--- src/rtl/etapa_resultado_alu.sv ---
// etapa_resultado_alu: ALU-to-memory skid-buffered result stage with NZCV flags register and condition evaluation
module etapa_resultado_alu #(
    parameter int n     = 32,
    parameter int REG_W = 4
) (
    input  logic             clk,
    input  logic             rst,
    input  logic             in_valid,
    output logic             in_ready,
    input  logic [n-1:0]     in_result,
    input  logic [3:0]       in_banderas,
    input  logic [REG_W-1:0] in_rd,
    input  logic             in_we,
    input  logic             in_set_flags,
    output logic             out_valid,
    input  logic             out_ready,
    output logic [n-1:0]     out_result,
    output logic [REG_W-1:0] out_rd,
    output logic             out_we,
    output logic [3:0]       flags,
    input  logic [3:0]       cond,
    output logic             cond_pass
);
    typedef struct packed {
        logic [n-1:0]     result;
        logic [REG_W-1:0] rd;
        logic             we;
    } entry_t;

    typedef enum logic [1:0] {EMPTY = 2'd0, ONE = 2'd1, FULL = 2'd2} state_t;

    state_t     state_q, state_d;
    entry_t     main_q, main_d, skid_q, skid_d, in_e;
    logic [3:0] flags_q, flags_d;
    logic       in_xfer, out_xfer;
    logic       n_f, z_f, c_f, v_f;

    assign in_e     = {in_result, in_rd, in_we};
    assign in_xfer  = in_valid & in_ready;
    assign out_xfer = out_valid & out_ready;

    always_ff @(posedge clk or posedge rst) begin
        if (rst) begin
            state_q <= EMPTY;
            main_q  <= '0;
            skid_q  <= '0;
            flags_q <= '0;
        end else begin
            state_q <= state_d;
            main_q  <= main_d;
            skid_q  <= skid_d;
            flags_q <= flags_d;
        end
    end

    always_comb begin
        state_d = state_q;
        case (state_q)
            EMPTY:   state_d = in_xfer ? ONE : EMPTY;
            ONE:     state_d = (in_xfer && !out_xfer) ? FULL : ((!in_xfer && out_xfer) ? EMPTY : ONE);
            FULL:    state_d = out_xfer ? ONE : FULL;
            default: state_d = EMPTY;
        endcase
    end

    // in_ready comes straight from the state register, so it never sees out_ready
    always_comb begin
        in_ready  = state_q != FULL;
        out_valid = state_q != EMPTY;
    end

    always_comb begin
        main_d  = main_q;
        skid_d  = skid_q;
        flags_d = (in_xfer && in_set_flags) ? in_banderas : flags_q;
        if (state_q == FULL && out_xfer)
            main_d = skid_q;
        else if (in_xfer && (state_q == EMPTY || out_xfer))
            main_d = in_e;
        else if (in_xfer)
            skid_d = in_e;
    end

    assign out_result = main_q.result;
    assign out_rd     = main_q.rd;
    assign out_we     = main_q.we;
    assign flags      = flags_q;

    assign {n_f, z_f, c_f, v_f} = flags_q;

    always_comb begin
        cond_pass = 1'b0;
        case (cond)
            4'h0: cond_pass = z_f;
            4'h1: cond_pass = !z_f;
            4'h2: cond_pass = c_f;
            4'h3: cond_pass = !c_f;
            4'h4: cond_pass = n_f;
            4'h5: cond_pass = !n_f;
            4'h6: cond_pass = v_f;
            4'h7: cond_pass = !v_f;
            4'h8: cond_pass = c_f && !z_f;
            4'h9: cond_pass = !c_f || z_f;
            4'hA: cond_pass = n_f == v_f;
            4'hB: cond_pass = n_f != v_f;
            4'hC: cond_pass = !z_f && (n_f == v_f);
            4'hD: cond_pass = z_f || (n_f != v_f);
            4'hE: cond_pass = 1'b1;
            default: cond_pass = 1'b0;
        endcase
    end
endmodule

--- config.mk ---
export PLATFORM = ihp-sg13g2
export DESIGN_NAME = etapa_resultado_alu
export DESIGN_NICKNAME = d
export VERILOG_FILES = /design/src/rtl/etapa_resultado_alu.sv
export SDC_FILE = /design/constraint.sdc
export NUM_CORES = 1
export LEC_CHECK = 0
export BUFFER_PORTS_ARGS = -buffer_cell sg13g2_buf_1
export CAP_MARGIN = 15
export CORE_ASPECT_RATIO = 1.1
export CORE_MARGIN = 20
export CORE_UTILIZATION = 45
export CTS_CLUSTER_SIZE = 7
export DETAILED_ROUTE_END_ITERATION = 7
export GPL_TIMING_DRIVEN = 0
export PLACE_DENSITY_LB_ADDON = 0.08
export RECOVER_POWER = 50
export SKIP_LAST_GASP = 1
export SYNTH_ARGS = -nofsm -noshare
export SYNTH_HDL_FRONTEND = slang
export SYNTH_SLANG_ARGS = --single-unit
--- constraint.sdc ---
create_clock -name clk -period 2.2 [get_ports clk]
set_input_delay 0.11 -clock clk [delete_from_list [all_inputs] [get_ports clk]]
set_output_delay 0.11 -clock clk [all_outputs]
set_load 0.05 [all_outputs]
Word-level counts from Yosys, hierarchy flattened

Cells that the tools add are included.

Register bits after elaboration: 80
Output and inout port bits: 44
Logic and storage cells: 60

Eq/ne operators: 19
Bitwise logic cells: 4
Reduce and logical (&&, ||, !) cells: 21
Mux-type cells: 8

Operators by type and width:

| kind                                           | number |
|---|---|
| two-way mux 37 bit                             | 2 |
| == test 4 bit (second input constant)          | 7 |
| == test 4 x 3 -> 1 bit (second input constant) | 4 |
| case mux 1 bit (15 select lines)               | 1 |
| == test 4 x 2 -> 1 bit (second input constant) | 2 |
| logical AND 1 bit                              | 7 |
| logical NOT 1 bit                              | 6 |
| case mux 2 bit (3 select lines)                | 1 |
| == test 4 x 1 -> 1 bit (second input constant) | 1 |
| logical NOT 4 bit                              | 1 |
| two-way mux 2 bit                              | 2 |
| nonzero test 2 bit                             | 2 |
| logical OR 1 bit                               | 3 |
| AND reduction 3 bit                            | 1 |
| bitwise AND 1 bit                              | 2 |
| == test 2 x 1 -> 1 bit (second input constant) | 1 |
| == test 2 bit (second input constant)          | 1 |
| logical NOT 2 bit                              | 1 |
| two-way mux 1 bit                              | 2 |
| inequality test 2 bit (second input constant)  | 1 |
| NOT 1 bit                                      | 2 |
| == test 1 bit                                  | 1 |
| inequality test 1 bit                          | 1 |

Logic depth before layout (Yosys ltp)

Gate-level depths: netlist (run 1).

Depth in word-level cells: 7
Mapped depth: 7
Depth with buffers taken out: 5

Least setup slack after synthesis (run 1)

OpenSTA, ideal clock, no wires.

Path type: register to output
Start: register flags_q[0], in the netlist flags[0]
End: output cond_pass
Cell stages (with the launch flop): 6
Slack: 1085 ps
Required time: 2090 ps
Arrival time: 1005 ps
Cells stage by stage: dfrbpq_1 xnor2_1 mux2_1 a21oi_1 nand3b_1 a21o_1

Longest elaborated chain between the ends: 3
Elaborated cells on any way between the ends: 6
Those cells by class: eq/ne: 2; mux: 1; reduce/logical: 3

Ends and longest elaborated chain:

| what                                                   | RTL line | text |
|---|---|---|
| from (decl)                                            | 34       | `logic [3:0] flags_q, flags_d;` |
| from (signal assigned)                                 | 52       | `flags_q <= flags_d;` |
| inequality test 1 bit or == test 1 bit (tied branches) | --       |  |
| logical OR 1 bit or logical AND 1 bit (tied branches)  | 107, 106 |  |
| case mux 1 bit (15 select lines) *                     | 93       | `case (cond)` |
| to (decl)                                              | 22       | `output logic cond_pass` |

Mark *: on every way between the ends. The rest lies on a longest branch, timed or not.

Final worst setup path (run 1)

Start: input out_ready
End: register main_q, in the netlist out_result[27]

Longest elaborated chain between the ends: 4
Elaborated cells on any way between the ends: 6
Those cells by class: mux: 1; bitwise: 1; reduce/logical: 4

Ends and longest elaborated chain:

| what                                | RTL line | text |
|---|---|---|
| from (decl)                         | 16       | `input logic out_ready,` |
| bitwise AND 1 bit *                 | 40       | `assign out_xfer = out_valid & out_ready;` |
| logical OR 1 bit                    | 78       | `else if (in_xfer && (state_q == EMPTY \|\| out_xfer))` |
| logical AND 1 bit                   | 78       |  |
| nonzero test 2 bit (no source line) | --       |  |
| to (signal assigned)                | 50       | `main_q <= main_d;` |
| to (decl)                           | 33       | `entry_t main_q, main_d, skid_q, skid_d, in_e;` |

Marks and branches as above.
A chain may end at the register's enable or synchronous reset.

==> run summary, run 1 <==
startpoint class of the critical path: primary input
non-filler instance count after layout: 431
flop-to-flop setup slack: 0.62 ns
drt total wl: 12.29 mm
Final Critical Period: 1.579 ns
n_taps: 0
drt first-iter violations: 92
final hold slack: 0.1093 ns
post-cts repair resize count: 0
HP Start: in_valid
Tot GR Track Use: 6.542%
Initial Util: 46.71%
Crit path max-delay family: buffers and inverters
largest net degree at the start of global routing: 17
most common cell after layout, fill and taps aside: buf_1
cells along the critical path: dlygate4sd3_1 -> buf_1 -> nand3b_1 -> buf_8 -> buf_1 -> buf_16 -> buf_1 -> mux2_1 -> mux2_1
CTS tree: done
Worst-path clk slew: 0.03 ns
crit-path max FO: 8
vias in the first global route: 2823
fraction of layout cells with a size suffix above 1: 8.817%
Post-DP HPWL: 9.225 mm
initial antenna violation count: 0
CTS buffer count: 17
slowest cell delay on critical path: 0.36 ns
#FFs+latches synth: 80
Yosys cell types: 25
pwr/cell area: 521.9 nW/um^2
Worst Setup End Kind: flip-flop
synth-to-layout area growth: 28.43%
Final setup viols: 0
Cells after DPL: 372
final core utilization: 60.00%
die width: 157.2 um
Layout Skew: 0.005440 ns
worst-skew pair later-pin latency: 0.33 ns
r2r worst-path depth: 7
reg-to-reg startpoint: state_q[0]
reg-to-reg endpoint: out_result[27]
outcome: finished, violations left
DIE HEIGHT: 168.9 um
drt pass-1 iters: 3
clock tree buffer depth: 2
drt drc: 0
mapped cell area: 6797 um^2
Worst Hold Endpoint: state_q[1]
H-tree levels: 4
highest-delay cell along the critical path: dlygate4sd3_1
I/O pin cnt: 94
die area: 26550 um^2
Pleak: 0.4404 uW
relative slew slack: 84.59%
Worst Path Arrival: 1.79 ns
unrepaired setup endpoints after global routing: no
Fin. Hold Viols: 0
Slew Limit Fails: 0
placer congestion estimate: 0.4987
Syn Inst Count: 253
GRT Residual Overflow: 0
Post-Syn Nets: 303
failing checks: max-fanout violations
Row Count: 33
final worst-path cycle share: 71.77%
Core Box Area: 14550 um^2
Post-CTS Repair Setup Buffers: 0
most frequent cells in the layout: buf_1 (121), mux2_1 (108), dfrbpq_1 (80), dlygate4sd3_1 (42), buf_8 (24)
vias per inst: 5.622
Worst Hold Path Cells: 4
first-pass GRT wire length: 19.05 mm
root buffer cell: buf_4
transition time of the tightest slew-check pin: 0.3863 ns
Bufs and invs on worst path: 6
Mean Syn Cell Area: 26.86 um^2
Routed Antenna Nets: 0
Avg WL per Cell: 28.52 um
I/O Buffers: 92
CP dominant cell by count: buf_1
via count: 2423
Worst Hold Class: in2reg
max-fanout violation count: 1
clock sinks: 80
yosys warns: 1
CTS Hold Buffers Added: 42
worst vdd ir: 0.004741 V
Antenna Cells: 0
Final Net Count: 483
critical path class: in2reg
Max Clock Freq: 633.4 MHz
maxcap violations: 0
sequential-to-total area share from yosys stat: 57.66%
CP required: 2.41 ns
==> power breakdown <==
group	internal, uW	switching, uW	total (uW)
Sequential	2500	132	2630
Combinational	458	561	1020
Clock	547	358	905
Total	3500	1050	4560
==> cell families (layout without fill, tap and decap cells) <==
logic type,after synthesis,in the layout,synth area share [%]
XOR/XNOR,5,5,1.068
flip-flops,80,80,57.66
AND/OR/NAND/NOR,23,23,3.123
buffers and inverters,19,197,5.659
multiplexers,115,115,30.89
AO/OA/AOI/OAI,11,11,1.601
==> worst reg2reg max path: stages (launching register included) <==
cell and delay (ns):
dfrbpq_1 0.22, nand3b_1 0.11, buf_8 0.09, buf_1 0.31, buf_16 0.17, buf_1 0.23, mux2_1 0.22, mux2_1 0.11
==> synth_stat cells <==
cell type  count  area, um^2
a21oi_1        2       18.14
or2_2          1       10.89
mux2_2         7       139.7
buf_8          8       188.7
and3_1         1       12.70
buf_4          1       14.52
a21o_1         2       25.40
nor3_1         2       18.14
o21ai_1        6       54.43
nor2b_2        1       12.70
nor2b_1        2       18.14
buf_2          1       9.072
inv_1          4       21.77
nand2b_1       2       18.14
a22oi_1        1       10.85
dfrbpq_1      80        3919
mux2_1       108        1960
nor2_1         3       21.77
inv_2          1       7.258
buf_16         3       136.1
nand3b_1       3       38.10
buf_1          1       7.258
xnor2_1        5       72.58
nand3_1        2       18.14
nand2_1        6       43.55
==> per-layer routing <==
layer | up-vias | GRT usage, % | routed length [um]
Metal3 | 0 | 10.85 | 5576
Metal5 | - | 0 | 0
Metal1 | 1327 | - | -
Metal2 | 1096 | 15.80 | 6715
Metal4 | 0 | 0 | 0
==> metrics by stage <==
stage,total power (uW),setup TNS [ns],cell area (um^2),setup WS (ns)
5_1_grt,4745,0,8729,0.4749
3_5_place_dp,3640,0,7660,0.5765
4_1_cts,4608,0,8738,0.5793
6_report,4556,0,8729,0.6211
3_3_place_gp,3615,-9.909,7464,-0.1371
2_1_floorplan,3389,0,6797,0.4942
==> how the worst max path moves through the flow <==
stage	from	end	cells after the start
6_report	out_ready	out_result[27]	9
5_1_grt	state_q[1]	out_result[1]	9
4_1_cts	state_q[0]	out_result[28]	7
3_5_place_dp	state_q[0]	out_result[30]	7
3_3_place_gp	rst	state_q[1]	2
2_1_floorplan	rst	flags[0]	1
==> final cells by class <==
class	instances	area, um^2
Inverter	5	27.22
Multi-Input combinational cell	154	2493
Timing Repair Buffer	161	1550
Buffer	14	348.4
Fill cell	704	5821
Clock buffer	17	391.9
Sequential cell	80	3919
==> registers in the layout (all words and copies together) (netlist names) <==
name,cells
flags,4
out_rd,4
out_result,32
out_we,1
skid_q,37
state_q,2
Note: power is estimated with default switching activity, not from simulation.
==> inputs of run 2 (changes only) <==
Clock period 2.2 ns to 1.6 ns, I/O delays scaled along.
==> run 2 against run 1 <==
Net effect:
- global-route usage is 0.11 points lower
- combinational power is 36% higher
- the flow still finishes with violations (max-fanout violations)
- final cell count stayed put
- clock power is 37% higher
- die area stayed put
- wire length is 2.6% lower
- non-clock buffer count stayed put
==> run summary, run 2 (same netlist as run 1, synthesis figures left out) <==
Initial Util: 46.71%
worst vdd ir: 0.007266 V
Worst-path clk slew: 0.03 ns
Worst Hold Path Cells: 4
Final Critical Period: 1.442 ns
most frequent cells in the layout: buf_1 (117), mux2_1 (108), dfrbpq_1 (80), dlygate4sd3_1 (42), buf_8 (24)
critical path class: reg2reg
Final Net Count: 483
I/O Buffers: 92
relative slew slack: 89.42%
Final setup viols: 0
transition time of the tightest slew-check pin: 0.2654 ns
clock tree buffer depth: 2
first-pass GRT wire length: 18.58 mm
initial antenna violation count: 0
CTS tree: done
CP required: 1.81 ns
DIE HEIGHT: 168.9 um
crit-path max FO: 8
synth-to-layout area growth: 28.67%
CP Launch Point: state_q[1]
r2r worst-path depth: 9
Worst Hold Class: in2reg
max reg flops: 37
Post-DP HPWL: 9.105 mm
maxcap violations: 0
placer congestion estimate: 0.5099
CTS buffer count: 17
vias per inst: 5.552
Tot GR Track Use: 6.433%
vias in the first global route: 2696
Row Count: 33
outcome: finished, violations left
WL Metal3: 5.402 mm
drt first-iter violations: 57
Slew Limit Fails: 0
Antenna Cells: 0
largest net degree at the start of global routing: 17
drt drc: 0
Fin. Hold Viols: 0
max-fanout violation count: 1
Max Clock Freq: 693.7 MHz
I/O pin cnt: 94
HP Start: in_valid
Metal4 wire length: 108 um
root buffer cell: buf_4
Max Used Layer: Metal4
GRT Residual Overflow: 0
Pleak: 0.4394 uW
worst-skew pair later-pin latency: 0.33 ns
unrepaired setup endpoints after global routing: no
pwr/cell area: 715.3 nW/um^2
drt total wl: 11.97 mm
via count: 2393
n_taps: 0
fin worst setup slack: 0.1585 ns
startpoint class of the critical path: flip-flop
clock sinks: 80
Post-Place Worst Slack: -0.03529 ns
setup TNS: 0 ns
Worst Path Arrival: 1.65 ns
reg-to-reg startpoint: state_q[1]
Worst Setup End Kind: flip-flop
Metal2 wire length: 6.459 mm
final worst-path cycle share: 90.10%
fraction of layout cells with a size suffix above 1: 10.21%
most common cell after layout, fill and taps aside: buf_1
Core Box Area: 14550 um^2
Layout Skew: 0.003392 ns
Avg WL per Cell: 27.77 um
Routed Antenna Nets: 0
failing checks: max-fanout violations
drt pass-1 iters: 4
die area: 26550 um^2
final core utilization: 60.11%
H-tree levels: 4
Top reg by flops: skid_q
die width: 157.2 um
## run 2: cell types whose count changed in the layout (fill, tap and decap cells not counted)
cell,change
buf_4,+1
inv_2,+2
buf_1,-4
buf_2,+3
inv_1,-2
## run 2: routing by layer
metal,track usage [%],vias up
Metal1,-,1325
Metal2,15.92,1054
Metal3,10.37,14
Metal4,0,0
Metal5,0,-
## run 2: cell type report
class                   instances  area (um^2)
multi-input cells             154         2493
clock buffers                  17        391.9
fillers                       704         5804
inverters                       5        30.84
plain buffers                  14        355.6
flip-flops and latches         80         3919
repair buffers                161         1555
## run 2: critical path: stages, from the launching register on
cell and delay (ns):
dfrbpq_1 0.24, inv_2 0.05, nand2_1 0.03, a21oi_1 0.10
nor2b_2 0.07, buf_8 0.09, buf_2 0.17, buf_8 0.12
buf_1 0.23, mux2_1 0.22
## run 2: report_power, final
| part | switching [uW] | internal (uW) |
|---|---|---|
| Sequential | 184 | 3440 |
| Combinational | 760 | 631 |
| Clock | 491 | 752 |
| Total | 1430 | 4820 |
## run 2: worst paths after layout
| kind | to | slack (ns) |
|---|---|---|
| min in group asynchronous | skid_q[10] | 0.22 |
| min | state_q[1] | 0.07 |
| max in group asynchronous | out_result[15] | 0.98 |
| max | out_result[0] | 0.16 |
| min reg2reg | out_result[16] | 0.31 |
| max reg2reg | out_result[0] | 0.16 |
## run 2: stage by stage
step	instance area (um^2)	hold slack [ns]	total power (uW)	cells
floorplan	6799	0.1328	4652	253
global placement	7466	0.2413	4955	345
detailed placement	7662	0.2422	5001	372
CTS	8744	0.05813	6324	431
global route	8745	0.08502	6519	431
finish	8745	0.07120	6256	431
## run 2: what timing repair did
action | CTS | global route
endpoints found under the hold margin | 42 | 0
gates resized for setup | 2 | 1
setup endpoints to repair | 16 | 7
hold buffers | 42 | 0
setup buffers | 0 | 0
gates cloned | 0 | 0
==> inputs of run 3 (changes only) <==
Settings changed: CAP_MARGIN 15 to default, HOLD_SLACK_MARGIN from default to 0.08.
==> run 3 against run 2 <==
Net effect:
- the run still ends with max-fanout violations unresolved
- power about the same
- first-iteration DRC count is 5.3% higher
- cell area rose by 0.37%
- worst hold slack gained 0.058 ns
- wire length decreased by 0.14%
- count of clock-buffer cells in the layout did not move
- sequential share of layout area is 0.17 points lower
- clock skew decreased by 0.00064 ns
- largest cell class unchanged
- highest routed layer unchanged
==> run summary, run 3 (same netlist as run 1, synthesis figures left out) <==
outcome: finished, violations left
failing checks: max-fanout violations
Max Clock Freq: 693.8 MHz
Avg WL per Cell: 27.61 um
Final setup viols: 0
Comb power frac: 22.3%
fin worst setup slack: 0.1586 ns
Cell Int Power: 4825 uW
Worst Hold Endpoint: flags[2]
Pleak: 0.4379 uW
Sw Ratio: 22.91%
clock sinks: 80
Worst Hold Path Cells: 5
Max Used Layer: Metal4
CTS tree: done
die area: 26550 um^2
Worst Path Arrival: 1.65 ns
Crit path max-delay family: buffers and inverters
reg-to-reg endpoint: out_result[24]
via count: 2381
DIE HEIGHT: 168.9 um
Core Box Area: 14550 um^2
H-tree levels: 4
Post-Place Worst Slack: -0.03529 ns
Post-DP HPWL: 9.105 mm
crit-path max FO: 8
GRT Residual Overflow: 0
clock share of power: 19.8%
Antenna Cells: 0
startpoint class of the critical path: flip-flop
Worst Setup End Kind: flip-flop
pwr/cell area: 713.0 nW/um^2
vias in the first global route: 2700
Metal4 wire length: 83 um
Filler cells: 703
r2r worst-path depth: 7
drt first-iter violations: 60
Post-CTS Repair Setup Buffers: 0
CP dominant cell by count: mux2_1
Metal2 wire length: 6.494 mm
most common cell after layout, fill and taps aside: buf_1
Worst-path clk slew: 0.03 ns
maxcap violations: 0
worst vdd ir: 0.007268 V
final worst-path cycle share: 90.09%
most frequent cells in the layout: buf_1 (117), mux2_1 (108), dfrbpq_1 (80), dlygate4sd3_1 (44), buf_8 (24)
Row Count: 33
Top reg by flops: skid_q
Tot GR Track Use: 6.433%
die width: 157.2 um
unrepaired setup endpoints after global routing: no
I/O Buffers: 92
cells along the critical path: nand3b_1 -> buf_8 -> buf_2 -> buf_16 -> buf_1 -> mux2_1 -> mux2_1
critical path class: reg2reg
drt total wl: 11.95 mm
reg-to-reg startpoint: state_q[0]
root buffer cell: buf_4
Final Critical Period: 1.441 ns
placer congestion estimate: 0.5099
worst-skew pair later-pin latency: 0.33 ns
Bufs and invs on worst path: 4
PnR Total Power: 6259 uW
relative slew slack: 89.43%
CP required: 1.81 ns
vias per inst: 5.499
drt drc: 0
Final Net Count: 485
WP depth: 7
initial antenna violation count: 0
largest net degree at the start of global routing: 17
max-fanout violation count: 1
highest-delay cell along the critical path: buf_1
Layout Skew: 0.002750 ns
fraction of layout cells with a size suffix above 1: 10.16%
Fin. Hold Viols: 0
first-pass GRT wire length: 18.58 mm
clock tree buffer depth: 2
n_taps: 0
slowest cell delay on critical path: 0.23 ns
Routed Antenna Nets: 0
HP Start: in_set_flags
P_sw: 1434 uW
max reg flops: 37
Initial Util: 46.71%
WL Metal3: 5.376 mm
transition time of the tightest slew-check pin: 0.2650 ns
CTS buffer count: 17
Worst Hold Class: in2reg
Slew Limit Fails: 0
synth-to-layout area growth: 29.15%
share of power burned in registers: 57.9%
flop-to-flop setup slack: 0.16 ns
I/O pin cnt: 94
drt pass-1 iters: 4
run 3: cell count changes in the layout (fill, tap and decap cells not counted), sizes merged:
cell	previous run	this run
dlygate4sd3	42	44
run 3: worst max-delay path by stage:
stage	end	slack (ns)	start
global route	out_result[24]	0.06	state_q[1]
floorplan	cond_pass	0.51	flags[0]
finish	out_result[24]	0.16	state_q[0]
global placement	skid_q[28]	0.24	rst
CTS	skid_q[9]	0.11	state_q[0]
detailed placement	out_result[27]	-0.04	state_q[0]
run 3: final cells by class:
cell class	count	area [um^2]	area share, %
inverters	5	30.84	0.3514
repair buffers	163	1588	18.09
multi-input cells	154	2493	28.40
clock buffers	17	391.9	4.465
flip-flops and latches	80	3919	44.65
plain buffers	14	355.6	4.051
run 3: metrics by stage:
stage	area [um^2]	hold slack, ns	utilization (%)	instances	setup TNS [ns]
global route	8778	0.1364	60.33	433	0
finish	8778	0.1295	60.33	433	0
CTS	8776	0.1206	60.32	433	0
global placement	7466	0.2413	51.32	345	0
floorplan	6799	0.1328	-	253	0
detailed placement	7662	0.2422	52.66	372	-0.3281
run 3: power groups by stage:
| stage | combinational, uW | sequential (uW) | clock, uW |
|---|---|---|---|
| 2_1_floorplan | 622 | 4030 | 0 |
| 3_5_place_dp | 1350 | 3650 | 0 |
| 5_1_grt | 1490 | 3670 | 1350 |
| 3_3_place_gp | 1310 | 3640 | 0 |
| 6_report | 1400 | 3620 | 1240 |
| 4_1_cts | 1420 | 3630 | 1280 |
run 3: timing repair:
item	4_1_cts	5_1_grt
hold buffers	44	0
gates cloned	0	0
hold endpoints to repair	80	0
setup endpoints to repair	16	8
resized for setup	2	1
run 3: routing by layer:
layer	vias to the layer above	global-route usage, %
Metal4	0	0
Metal2	1040	15.89
Metal5	-	0
Metal3	11	10.39
Metal1	1330	-
run 3: worst reg2reg max path: stages, from the launching register on:
cell      delay [ns]
dfrbpq_1        0.22
nand3b_1        0.11
buf_8           0.09
buf_2           0.20
buf_16          0.13
buf_1           0.23
mux2_1          0.22
mux2_1          0.12
